[src/rtl/vga_frame_writer_pkg.sv]
// Image geometry and writer state encoding. The display reader imports the same
// package so both sides agree on frame size and address layout.
package vga_frame_writer_pkg;

  localparam int unsigned IMG_WIDTH  = 181;
  localparam int unsigned IMG_HEIGHT = 181;
  localparam int unsigned ADDR_W     = 15;
  localparam int unsigned DATA_W     = 8;

  localparam int unsigned X_W     = $clog2(IMG_WIDTH);
  localparam int unsigned Y_W     = $clog2(IMG_HEIGHT + 1);
  localparam int unsigned NUM_PIX = IMG_WIDTH * IMG_HEIGHT;

  typedef enum logic [1:0] {
    StIdle   = 2'd0,
    StFill   = 2'd1,
    StWaitVb = 2'd2
  } wr_state_e;

endpackage

[src/rtl/vga_frame_writer_if.sv]
// Raster pixel stream: valid/ready handshake carrying one RRRGGGBB byte per
// transfer, with sof marking the first pixel of a frame.
//   master: drives data, valid, sof; samples ready
//   slave : samples data, valid, sof; drives ready
interface vga_frame_writer_if;
  import vga_frame_writer_pkg::*;

  logic [DATA_W-1:0] data;
  logic              valid;
  logic              sof;
  logic              ready;

  modport master (output data, output valid, output sof, input ready);
  modport slave  (input data, input valid, input sof, output ready);
endinterface

[src/rtl/vga_raster_counter.sv]
// Raster position tracker: x/y coordinates plus a linear row-major address kept
// as an incrementing counter (no multiply).
//   clk, rst : clock, synchronous active-high reset
//   clear    : return to pixel 0
//   advance  : step to the next raster position
//   resync   : the current pixel restarts the frame; next position is (1,0), addr 1
//   x, y     : current column / line
//   addr     : current linear address
//   last     : current position is the final pixel of the frame
module vga_raster_counter
  import vga_frame_writer_pkg::*;
(
  input  logic              clk,
  input  logic              rst,
  input  logic              clear,
  input  logic              advance,
  input  logic              resync,
  output logic [X_W-1:0]    x,
  output logic [Y_W-1:0]    y,
  output logic [ADDR_W-1:0] addr,
  output logic              last
);

  always_ff @(posedge clk) begin
    if (rst || clear) begin
      x    <= '0;
      y    <= '0;
      addr <= '0;
    end else if (resync) begin
      x    <= X_W'(1);
      y    <= '0;
      addr <= ADDR_W'(1);
    end else if (advance) begin
      addr <= addr + ADDR_W'(1);
      if (x == X_W'(IMG_WIDTH - 1)) begin
        x <= '0;
        y <= y + Y_W'(1);
      end else begin
        x <= x + X_W'(1);
      end
    end
  end

  assign last = (x == X_W'(IMG_WIDTH - 1)) && (y == Y_W'(IMG_HEIGHT - 1));

endmodule

[src/rtl/vga_frame_writer.sv]
// Write side of the double-banked VGA image RAM. Takes a raster-ordered pixel
// stream, writes one frame into the bank the display is not reading, then swaps
// the display bank during vertical blank so the picture never tears.
//   ClkPort, rst : clock, synchronous active-high reset
//   start        : pulse to arm the writer for one frame
//   pix          : pixel stream (slave side)
//   vblank       : display vertical blank
//   wr_en/addr/data/bank : registered RAM write port (one cycle after accept)
//   disp_bank    : bank the display reads
//   busy         : writer not idle
//   frame_done   : pulse on bank swap
//   sync_err     : pulse when sof arrives mid-frame
module vga_frame_writer
  import vga_frame_writer_pkg::*;
(
  input  logic              ClkPort,
  input  logic              rst,
  input  logic              start,
  vga_frame_writer_if.slave pix,
  input  logic              vblank,
  output logic              wr_en,
  output logic [ADDR_W-1:0] wr_addr,
  output logic [DATA_W-1:0] wr_data,
  output logic              wr_bank,
  output logic              disp_bank,
  output logic              busy,
  output logic              frame_done,
  output logic              sync_err
);

  wr_state_e         state_q;
  logic              accept;
  logic              resync;
  logic              last;
  logic [X_W-1:0]    x;
  logic [Y_W-1:0]    y;
  logic [ADDR_W-1:0] addr;
  logic              unused_xy;

  assign pix.ready = (state_q == StFill);
  assign accept    = pix.valid & pix.ready;
  // sof on the first pixel is expected; anywhere else it restarts the frame.
  assign resync    = accept & pix.sof & (addr != '0);
  assign busy      = (state_q != StIdle);
  assign unused_xy = ^{x, y};

  vga_raster_counter u_raster (
    .clk     (ClkPort),
    .rst     (rst),
    .clear   (state_q == StIdle),
    .advance (accept & ~resync),
    .resync  (resync),
    .x       (x),
    .y       (y),
    .addr    (addr),
    .last    (last)
  );

  always_ff @(posedge ClkPort) begin
    if (rst) begin
      state_q    <= StIdle;
      wr_en      <= 1'b0;
      wr_addr    <= '0;
      wr_data    <= '0;
      wr_bank    <= 1'b1;
      disp_bank  <= 1'b0;
      frame_done <= 1'b0;
      sync_err   <= 1'b0;
    end else begin
      wr_en      <= 1'b0;
      frame_done <= 1'b0;
      sync_err   <= 1'b0;
      unique case (state_q)
        StIdle: begin
          if (start) begin
            state_q <= StFill;
            wr_bank <= ~disp_bank;
          end
        end
        StFill: begin
          if (accept) begin
            wr_en    <= 1'b1;
            wr_addr  <= resync ? '0 : addr;
            wr_data  <= pix.data;
            sync_err <= resync;
            // A resynced pixel sits at address 0, so it can never be the last.
            if (last && !resync) state_q <= StWaitVb;
          end
        end
        StWaitVb: begin
          if (vblank) begin
            disp_bank  <= wr_bank;
            frame_done <= 1'b1;
            state_q    <= StIdle;
          end
        end
        default: state_q <= StIdle;
      endcase
    end
  end

endmodule

[src/flat_wrapper.sv]
// flat-port wrapper written by rule: the top's interface ports become plain ports
module vga_frame_writer_flat import vga_frame_writer_pkg::*;
  (ClkPort, rst, start, vblank, wr_en, wr_addr, wr_data, wr_bank, disp_bank, busy, frame_done, sync_err, pix_data, pix_valid, pix_sof, pix_ready);
  vga_frame_writer_if pix_i ();
  input  logic ClkPort;
  input  logic rst;
  input  logic start;
  input  logic vblank;
  output logic wr_en;
  output logic [ADDR_W-1:0] wr_addr;
  output logic [DATA_W-1:0] wr_data;
  output logic wr_bank;
  output logic disp_bank;
  output logic busy;
  output logic frame_done;
  output logic sync_err;
  input wire logic [$bits(pix_i.data)-1:0] pix_data;
  input wire logic [$bits(pix_i.valid)-1:0] pix_valid;
  input wire logic [$bits(pix_i.sof)-1:0] pix_sof;
  output wire logic [$bits(pix_i.ready)-1:0] pix_ready;
  assign pix_i.data = pix_data;
  assign pix_i.valid = pix_valid;
  assign pix_i.sof = pix_sof;
  assign pix_ready = pix_i.ready;
  vga_frame_writer u_core (.ClkPort(ClkPort), .rst(rst), .start(start), .pix(pix_i), .vblank(vblank), .wr_en(wr_en), .wr_addr(wr_addr), .wr_data(wr_data), .wr_bank(wr_bank), .disp_bank(disp_bank), .busy(busy), .frame_done(frame_done), .sync_err(sync_err));
endmodule
[config.mk]
export PLATFORM = asap7
export DESIGN_NAME = vga_frame_writer_flat
export DESIGN_NICKNAME = d
export VERILOG_FILES = /design/src/rtl/vga_frame_writer_pkg.sv /design/src/rtl/vga_frame_writer_if.sv /design/src/rtl/vga_raster_counter.sv /design/src/rtl/vga_frame_writer.sv /design/src/flat_wrapper.sv
export SDC_FILE = /design/constraint.sdc
export NUM_CORES = 1
export LEC_CHECK = 0
export ABC_AREA = 1
export BUFFER_PORTS_ARGS = -buffer_cell BUFx2_ASAP7_75t_R
export CAP_MARGIN = 20
export CORE_MARGIN = 3
export CORE_UTILIZATION = 23
export CORNER = TC
export DETAILED_ROUTE_END_ITERATION = 10
export MAX_ROUTING_LAYER = M5
export PLACE_DENSITY = 0.44
export SYNTH_ARGS = -nofsm -noshare
export SYNTH_HDL_FRONTEND = slang
export SYNTH_SLANG_ARGS = --single-unit
export TNS_END_PERCENT = 30
[constraint.sdc]
# times in ps, capacitances in fF
create_clock -name ClkPort -period 320 [get_ports ClkPort]
set_input_delay 32 -clock ClkPort [delete_from_list [all_inputs] [get_ports ClkPort]]
set_output_delay 32 -clock ClkPort [all_outputs]
set_load 1 [all_outputs]
==> results of run 1 <==
## worst max-delay path by stage
| stage | endpoint | slack (ps) | depth (start not counted) |
|---|---|---|---|
| after floorplan | u_core.state_q[0] | 47 | 10 |
| after global placement | u_core.state_q[0] | 9 | 9 |
| after detailed placement | u_core.state_q[0] | 4 | 9 |
| after CTS | u_core.state_q[0] | 2 | 9 |
| after global routing | u_core.u_raster.x[2] | 4 | 8 |
| final | u_core.u_raster.addr[11] | 20 | 10 |
## Yosys cell counts, drive strengths merged (2+ instances only)
cell type | number | share of area
OAI22 | 2 | 0.0064
DFFHQN | 61 | 0.39
BUF | 13 | 0.025
AND4 | 2 | 0.0045
NAND2 | 46 | 0.093
XOR2 | 11 | 0.039
AOI21 | 24 | 0.061
OR4 | 2 | 0.0045
AO21 | 9 | 0.017
OR3 | 6 | 0.012
NAND3 | 3 | 0.011
AO22 | 11 | 0.032
INV | 59 | 0.058
OA21 | 25 | 0.056
NOR3 | 3 | 0.011
OAI21 | 11 | 0.028
NOR2 | 37 | 0.072
AND2 | 26 | 0.051
AND3 | 10 | 0.019
## flip-flops by register name, indices dropped and copies added (netlist names)
| name | count |
|---|---|
| u_core.u_raster.addr | 15 |
| u_core.wr_addr | 15 |
| u_core.u_raster.x | 8 |
| u_core.u_raster.y | 8 |
| u_core.wr_data | 8 |
| u_core.state_q | 2 |
| u_core.disp_bank | 1 |
| u_core.frame_done | 1 |
| u_core.sync_err | 1 |
| u_core.wr_bank | 1 |
| u_core.wr_en | 1 |
## critical path: cells and delay by family (launching register included)
family                 cells  cell delay (ps)
AO/OA/AOI/OAI              2               39
buffers and inverters      1               28
flip-flops                 1               72
AND/OR/NAND/NOR            7              147
## stage by stage
step | hold WS [ps] | utilization
finish | 2.64 | 0.282
floorplan | 45.1 | -
detailed placement | 63.6 | 0.268
global placement | 63.1 | 0.268
global route | 0.130 | 0.282
CTS | 0.0134 | 0.279
## per-layer routing
layer  GRT usage  share of wire  vias up
M1             -              -     1279
M2        0.0649           0.44     1558
M3        0.0548           0.46       90
M4        0.0133          0.058       32
M5        0.0113          0.040        0
M6             -              0        0
M7             -              0        -
## final cells by class
class / instances / area, sq um
Clock buffer: 14 / 2.00
Clock inverter: 1 / 0.0729
Fill cell: 914 / 139
Inverter: 59 / 2.62
Multi-Input combinational cell: 232 / 24.1
Sequential cell: 61 / 17.8
Tap cell: 102 / 2.97
Timing Repair Buffer: 63 / 5.03
## kinds of logic after synthesis
kind of cell / synth area share
AND/OR/NAND/NOR: 0.282
AO/OA/AOI/OAI: 0.207
flip-flops: 0.390
buffers and inverters: 0.0827
XOR/XNOR: 0.0387
## what timing repair did
item / CTS / global route
setup endpoints to repair: 0 / 10
endpoints found under the hold margin: 5 / 0
hold buffers: 2 / 0
setup buffers: 0 / 6
## power by group through the flow
| stage | registers, mW | clock network (mW) | logic (mW) |
|---|---|---|---|
| 5_1_grt | 0.229 | 0.218 | 0.0384 |
| 4_1_cts | 0.229 | 0.210 | 0.0355 |
| 3_3_place_gp | 0.239 | 0 | 0.0350 |
| 3_5_place_dp | 0.239 | 0 | 0.0349 |
| 2_1_floorplan | 0.239 | 0 | 0.0248 |
| 6_report | 0.229 | 0.204 | 0.0360 |
==> results.sh, run 1 <==
export IMPL_outcome="finished clean"
export IMPL_stdcell_area_sq_um=54.6
export IMPL_yosysUniqueCellTypes=31
export IMPL_maxCapViolCount=0
export IMPL_finalHoldViolCount=0
export IMPL_wirelength_microns=949
export IMPL_holdCritStartpoint="start"
export IMPL_rsz0062_at_grt="false"
export IMPL_fin_worst_skew_ps=3.71
export IMPL_netSwitchingPower_uw=105
export IMPL_worstSetupEndpointType="register"
export IMPL_dp_cells=509
export IMPL_chipHeight_microns=20.1
export IMPL_synth_seq_area_share=0.390
export IMPL_crit_path_max_incr_delay_ps=72
export IMPL_vias=2959
export IMPL_pre_cts_slack_ps=3.73
export IMPL_period_share=0.937
export IMPL_slew_viol_final=0
export IMPL_cts_htree_levels=3
export IMPL_wl_m3_microns=439
export IMPL_initial_core_util=0.236
export IMPL_cts_tree="done"
export IMPL_cp_slowest_cell="DFFHQNx1"
export IMPL_clock_power_share=0.434
export IMPL_syn_num_nets=379
export IMPL_leakagePower_nw=50.1
export IMPL_crit_chain="NAND2x1, NOR2x1, NAND2x1, OAI21x1, NAND2x2, BUFx6f, NOR2x1, NAND2x1, OAI21x1, NOR2x1"
export IMPL_die_area_sq_um=403
export IMPL_drc=0
export IMPL_setup_ws_ps=20.2
export IMPL_intPower_uw=364
export IMPL_wl_per_cell_microns=1.78
export IMPL_final_cells=532
export IMPL_dr_wl_m4_microns=55
export IMPL_setup_viol=0
export IMPL_grt_pass1_vias=2892
export IMPL_cts_clk_slew_worst_paths_ps=20
export IMPL_grt_pass1_wl_microns=1500
export IMPL_period_minus_slack_ps=300
export IMPL_dr_first_iter_drc_count=32
export IMPL_dpl_instance_area_sq_um=51.8
export IMPL_rows=51
export IMPL_synth_area_per_cell_sq_um=0.125
export IMPL_tightestPinTransition_ps=100
export IMPL_r2r_slack_ps=20
export IMPL_ys_warn_count=1
export IMPL_syn_cell_area_sq_um=45.6
export IMPL_track_usage=0.0384
export IMPL_final_cell_mix="61 x DFFHQNx1, 57 x INVx1, 45 x BUFx2"
export IMPL_hold_path_endpoint="u_core.state_q[0]"
export IMPL_area_delta_synth_final_pct=19.6
export IMPL_finalSetupTns_ps=0
export IMPL_max_freq_mhz=3340
export IMPL_ir_drop_v=0.00173
export IMPL_clk_latency_ps=63
export IMPL_p_sw_frac=0.224
export IMPL_cts_buffers=9
export IMPL_synth_async_reset_ratio=0
export IMPL_antenna_left=0
export IMPL_core_area_sq_um=193
export IMPL_crit_arrival_ps=350
export IMPL_cts_resized=0
export IMPL_root_buffer="BUFx4"
export IMPL_io_buffers=43
export IMPL_drive_gt1_frac=0.347
export IMPL_ys_ff_latch=61
export IMPL_cts_sinks=61
export IMPL_hp_class="in2reg"
export IMPL_slew_headroom=0.687
export IMPL_r2r_start="u_core.u_raster.addr[1]"
export IMPL_fin_nets=440
export IMPL_path_max_fanout=9
export IMPL_cts_max_path_buffers=2
export IMPL_firstDrtPassIters=2
export IMPL_pwr_share_seq=0.489
export IMPL_final_common_cell="DFFHQNx1"
export IMPL_drt_m2_wl_microns=416
export IMPL_gp_congestion=0.547
export IMPL_r2r_end="u_core.u_raster.addr[11]"
export IMPL_diodes=0
export IMPL_synth_cells=365
export IMPL_min_path_cells=3
export IMPL_power_uw=469
export IMPL_crit_path_start_kind="register"
export IMPL_grt_overflow=0
export IMPL_die_w_microns=20.1
export IMPL_synth_top_flop_cell="DFFHQNx1"
export IMPL_power_density_mw_per_mm2=8600
export IMPL_startpoint="u_core.u_raster.addr[1]"
export IMPL_grt_max_degree=25
export IMPL_comb_power_share=0.077
export IMPL_dp_hpwl_microns=743
export IMPL_cp_required_ps=370
export IMPL_io_pins=44
export IMPL_critPathKind="reg2reg"
export IMPL_reg2reg_depth=10
export IMPL_via_per_inst=5.56
Note: power is estimated with default switching activity, not from simulation.
==> run 2: changes to the inputs <==
CTS_BUF_LIST = BUFx16f_ASAP7_75t_R   (was default)
PLACE_DENSITY = 0.43   (was 0.44)
clock period = 366 ps   (was 320 ps; I/O delays follow)
==> results.sh, run 2 (synthesis gave the netlist of run 1 again) <==
export IMPL_final_cells=519
export IMPL_reg2reg_depth=8
export IMPL_crit_path_start_kind="register"
export IMPL_die_area_sq_um=403
export IMPL_ctsHoldBuffers=0
export IMPL_clk_latency_ps=48
export IMPL_wirelength_microns=962
export IMPL_drive_gt1_frac=0.326
export IMPL_crit_end="u_core.u_raster.x[2]"
export IMPL_power_uw=542
export IMPL_cp_required_ps=404
export IMPL_initial_core_util=0.236
export IMPL_max_freq_mhz=3160
export IMPL_die_w_microns=20.1
export IMPL_finalSetupTns_ps=0
export IMPL_chipHeight_microns=20.1
export IMPL_hp_class="in2reg"
export IMPL_r2r_start="u_core.u_raster.addr[3]"
export IMPL_io_pins=44
export IMPL_reg_top3="u_core.u_raster.addr: 15 flops, u_core.wr_addr: 15 flops"
export IMPL_area_delta_synth_final_pct=20.6
export IMPL_grt_overflow=0
export IMPL_crit_path_max_incr_delay_ps=71
export IMPL_firstDrtPassIters=3
export IMPL_cts_max_path_buffers=2
export IMPL_tightestPinTransition_ps=171
export IMPL_gp_congestion=0.529
export IMPL_track_usage=0.0388
export IMPL_crit_arrival_ps=354
export IMPL_dp_cells=503
export IMPL_cts_clk_slew_worst_paths_ps=11
export IMPL_slew_viol_final=0
export IMPL_dr_first_iter_drc_count=57
export IMPL_path_max_fanout=15
export IMPL_cts_resized=0
export IMPL_critPathKind="reg2reg"
export IMPL_path_common_cell="NAND2x1"
export IMPL_antenna_left=0
export IMPL_outcome="finished clean"
export IMPL_diodes=0
export IMPL_grt_pass1_vias=2706
export IMPL_setup_viol=0
export IMPL_r2r_end="u_core.u_raster.x[2]"
export IMPL_grt_max_degree=25
export IMPL_cts_tree="done"
export IMPL_period_minus_slack_ps=316
export IMPL_period_share=0.864
export IMPL_final_cell_mix="61 x DFFHQNx1, 57 x INVx1, 43 x BUFx2"
export IMPL_cts_htree_levels=3
export IMPL_finalHoldViolCount=0
export IMPL_via_per_inst=5.66
export IMPL_vias=2937
export IMPL_crit_buf_inv=1
export IMPL_rows=51
export IMPL_r2r_slack_ps=50
export IMPL_fin_worst_skew_ps=3.36
export IMPL_startpoint="u_core.u_raster.addr[3]"
export IMPL_slew_headroom=0.465
export IMPL_cts_buffers=9
export IMPL_worstSetupEndpointType="register"
export IMPL_leakagePower_nw=50.7
export IMPL_power_density_mw_per_mm2=9840
export IMPL_wl_per_cell_microns=1.85
export IMPL_crit_chain="NAND2x1, NOR2x1, NAND2x1, OAI21x1, NAND2x1, INVx3, NAND2x1, AOI211x1"
export IMPL_core_area_sq_um=193
export IMPL_final_util=0.285
export IMPL_crit_cells=8
export IMPL_final_common_cell="DFFHQNx1"
export IMPL_cts_sinks=61
export IMPL_postCtsSetupBuffers=0
export IMPL_maxCapViolCount=0
export IMPL_ir_drop_v=0.00296
export IMPL_fin_nets=426
export IMPL_root_buffer="BUFx16f"
export IMPL_io_buffers=43
export IMPL_critPathTopFamily="simple AND/OR/NAND/NOR gates"
export IMPL_grt_pass1_wl_microns=1500
export IMPL_dp_hpwl_microns=730
export IMPL_cp_slowest_cell="DFFHQNx1"
export IMPL_drc=0
export IMPL_rsz0062_at_grt="false"
==> run 2: cell count changes in the layout (fill, tap and decap cells not counted), sizes merged <==
cell / delta
BUF: -17
INV: +4
==> run 2: layout make-up <==
cell class                 count  area (sq um)
clock buffer                  11          3.53
tap                          102          2.97
clock inverter                 5         0.335
fill                         870           138
sequential                    61          17.8
inverter                      59          2.62
timing repair buffer          49          3.72
multi-input combinational    232          24.1
==> run 2: through the flow <==
stage	setup WS, ps	hold WS [ps]	cell area [sq um]
after global routing	32.5	15.9	55.0
final	49.9	17.0	55.0
after detailed placement	51.7	63.5	51.2
after floorplan	92.7	49.7	45.6
after global placement	55.8	63.5	51.2
after CTS	47.6	14.8	55.0
==> run 2: metal layers <==
layer	track usage	up-vias	routed length (microns)
M7	-	-	0
M6	-	0	0
M5	0.0144	0	48
M4	0.0114	38	53
M3	0.0520	82	427
M1	-	1252	-
M2	0.0687	1565	433
==> run 2: how the worst min path moves through the flow <==
stage,from,end,slack [ps],depth (start not counted)
finish,rst,u_core.wr_addr[0],17,2
global route,rst,u_core.wr_addr[0],16,2
CTS,vblank,u_core.state_q[1],15,3
detailed placement,u_core.u_raster.x[2],u_core.u_raster.x[2],63,1
global placement,u_core.u_raster.addr[1],u_core.u_raster.addr[1],63,1
floorplan,vblank,u_core.state_q[1],50,2
==> run 2: power by group <==
part           switching [mW]  total (mW)  internal (mW)
registers            0.000929       0.204          0.203
clock network          0.0988       0.308          0.209
logic                  0.0175      0.0294         0.0119
==> run 3: changes to the inputs <==
RECOVER_POWER = 50   (was default)
==> results.sh, run 3 (synthesis gave the netlist of run 1 again) <==
export IMPL_outcome="finished clean"
export IMPL_io_pins=44
export IMPL_firstDrtPassIters=3
export IMPL_area_delta_synth_final_pct=20.4
export IMPL_fin_nets=426
export IMPL_final_cell_mix="61 x DFFHQNx1, 57 x INVx1, 44 x BUFx2"
export IMPL_dr_first_iter_drc_count=57
export IMPL_chipHeight_microns=20.1
export IMPL_die_area_sq_um=403
export IMPL_grt_pass1_vias=2706
export IMPL_slew_viol_final=0
export IMPL_path_max_fanout=15
export IMPL_cp_required_ps=404
export IMPL_initial_core_util=0.236
export IMPL_worstSetupEndpointType="register"
export IMPL_cts_sinks=61
export IMPL_drc=0
export IMPL_leakagePower_nw=50.5
export IMPL_wl_m3_microns=426
export IMPL_cts_clk_slew_worst_paths_ps=11
export IMPL_ir_drop_v=0.00296
export IMPL_io_buffers=43
export IMPL_dp_hpwl_microns=730
export IMPL_power_density_mw_per_mm2=9850
export IMPL_root_buffer="BUFx16f"
export IMPL_cts_htree_levels=3
export IMPL_postCtsSetupBuffers=0
export IMPL_max_freq_mhz=3160
export IMPL_fin_worst_skew_ps=3.36
export IMPL_hp_class="in2reg"
export IMPL_crit_path_start_kind="register"
export IMPL_drive_gt1_frac=0.326
export IMPL_finalHoldViolCount=0
export IMPL_drt_m2_wl_microns=435
export IMPL_maxCapViolCount=0
export IMPL_setup_viol=0
export IMPL_die_w_microns=20.1
export IMPL_gp_congestion=0.529
export IMPL_grt_pass1_wl_microns=1500
export IMPL_finalSetupTns_ps=0
export IMPL_rsz0062_at_grt="false"
export IMPL_reg_top3="u_core.u_raster.addr: 15 flops, u_core.wr_addr: 15 flops"
export IMPL_pre_cts_slack_ps=51.7
export IMPL_vias=2936
export IMPL_antenna_left=0
export IMPL_via_per_inst=5.66
export IMPL_period_share=0.863
export IMPL_wirelength_microns=962
export IMPL_final_common_cell="DFFHQNx1"
export IMPL_core_area_sq_um=193
export IMPL_grt_overflow=0
export IMPL_top_layer="M5"
export IMPL_cts_buffers=9
export IMPL_dr_wl_m4_microns=52
export IMPL_slew_headroom=0.462
export IMPL_cts_max_path_buffers=2
export IMPL_cts_tree="done"
export IMPL_critPathKind="reg2reg"
export IMPL_wl_per_cell_microns=1.85
export IMPL_tightestPinTransition_ps=172
export IMPL_clk_latency_ps=48
export IMPL_track_usage=0.0388
export IMPL_crit_arrival_ps=354
export IMPL_ctsHoldBuffers=0
export IMPL_rows=51
export IMPL_diodes=0
export IMPL_cts_resized=0
export IMPL_period_minus_slack_ps=316
export IMPL_grt_max_degree=25
export IMPL_setup_ws_ps=50.0
## run 3: cell type report
type / instances / area, sq um
tap: 102 / 2.97
sequential: 61 / 17.8
fill: 872 / 138
inverter: 59 / 2.62
clock buffer: 11 / 3.53
clock inverter: 5 / 0.335
timing repair buffer: 49 / 3.70
multi-input combinational: 232 / 24.0
## run 3: path summary, 6_finish.rpt
path                                 from                      end  slack, ps  cells after the start
hold reg to reg   u_core.u_raster.addr[1]  u_core.u_raster.addr[1]         64                      1
setup reg to reg  u_core.u_raster.addr[3]     u_core.u_raster.x[2]         50                      8
hold / removal                        rst        u_core.wr_addr[0]         17                      2
setup / recovery  u_core.u_raster.addr[3]     u_core.u_raster.x[2]         50                      8
## run 3: stage by stage
stage	hold WS, ps	power (mW)	utilization	area [sq um]	instances
3_5_place_dp	63.5	0.239	0.265	51.2	503
6_report	17.0	0.541	0.284	55.0	519
2_1_floorplan	49.7	0.230	-	45.6	365
4_1_cts	14.8	0.547	0.285	55.0	519
5_1_grt	15.9	0.557	0.284	55.0	519
3_3_place_gp	63.5	0.239	0.265	51.2	503
## run 3: worst max-delay path, cell delays in order, from the launching register on
cell and delay, ps:
DFFHQNx1 71, NAND2x1 22, NOR2x1 15, NAND2x1 14
OAI21x1 25, NAND2x1 64, INVx3 47, NAND2x1 27
AOI211x1 14
## run 3: report_power, final
part	total (mW)	internal, mW	switching (mW)
clock network	0.308	0.209	0.0988
logic	0.0291	0.0117	0.0174
registers	0.204	0.203	0.000929
total	0.541	0.424	0.117
## run 3: routing by layer
layer  vias up  track usage
M1        1252            -
M2        1566       0.0687
M3          80       0.0520
M4          38       0.0114
M5           0       0.0144
M6           0            -
M7           -            -
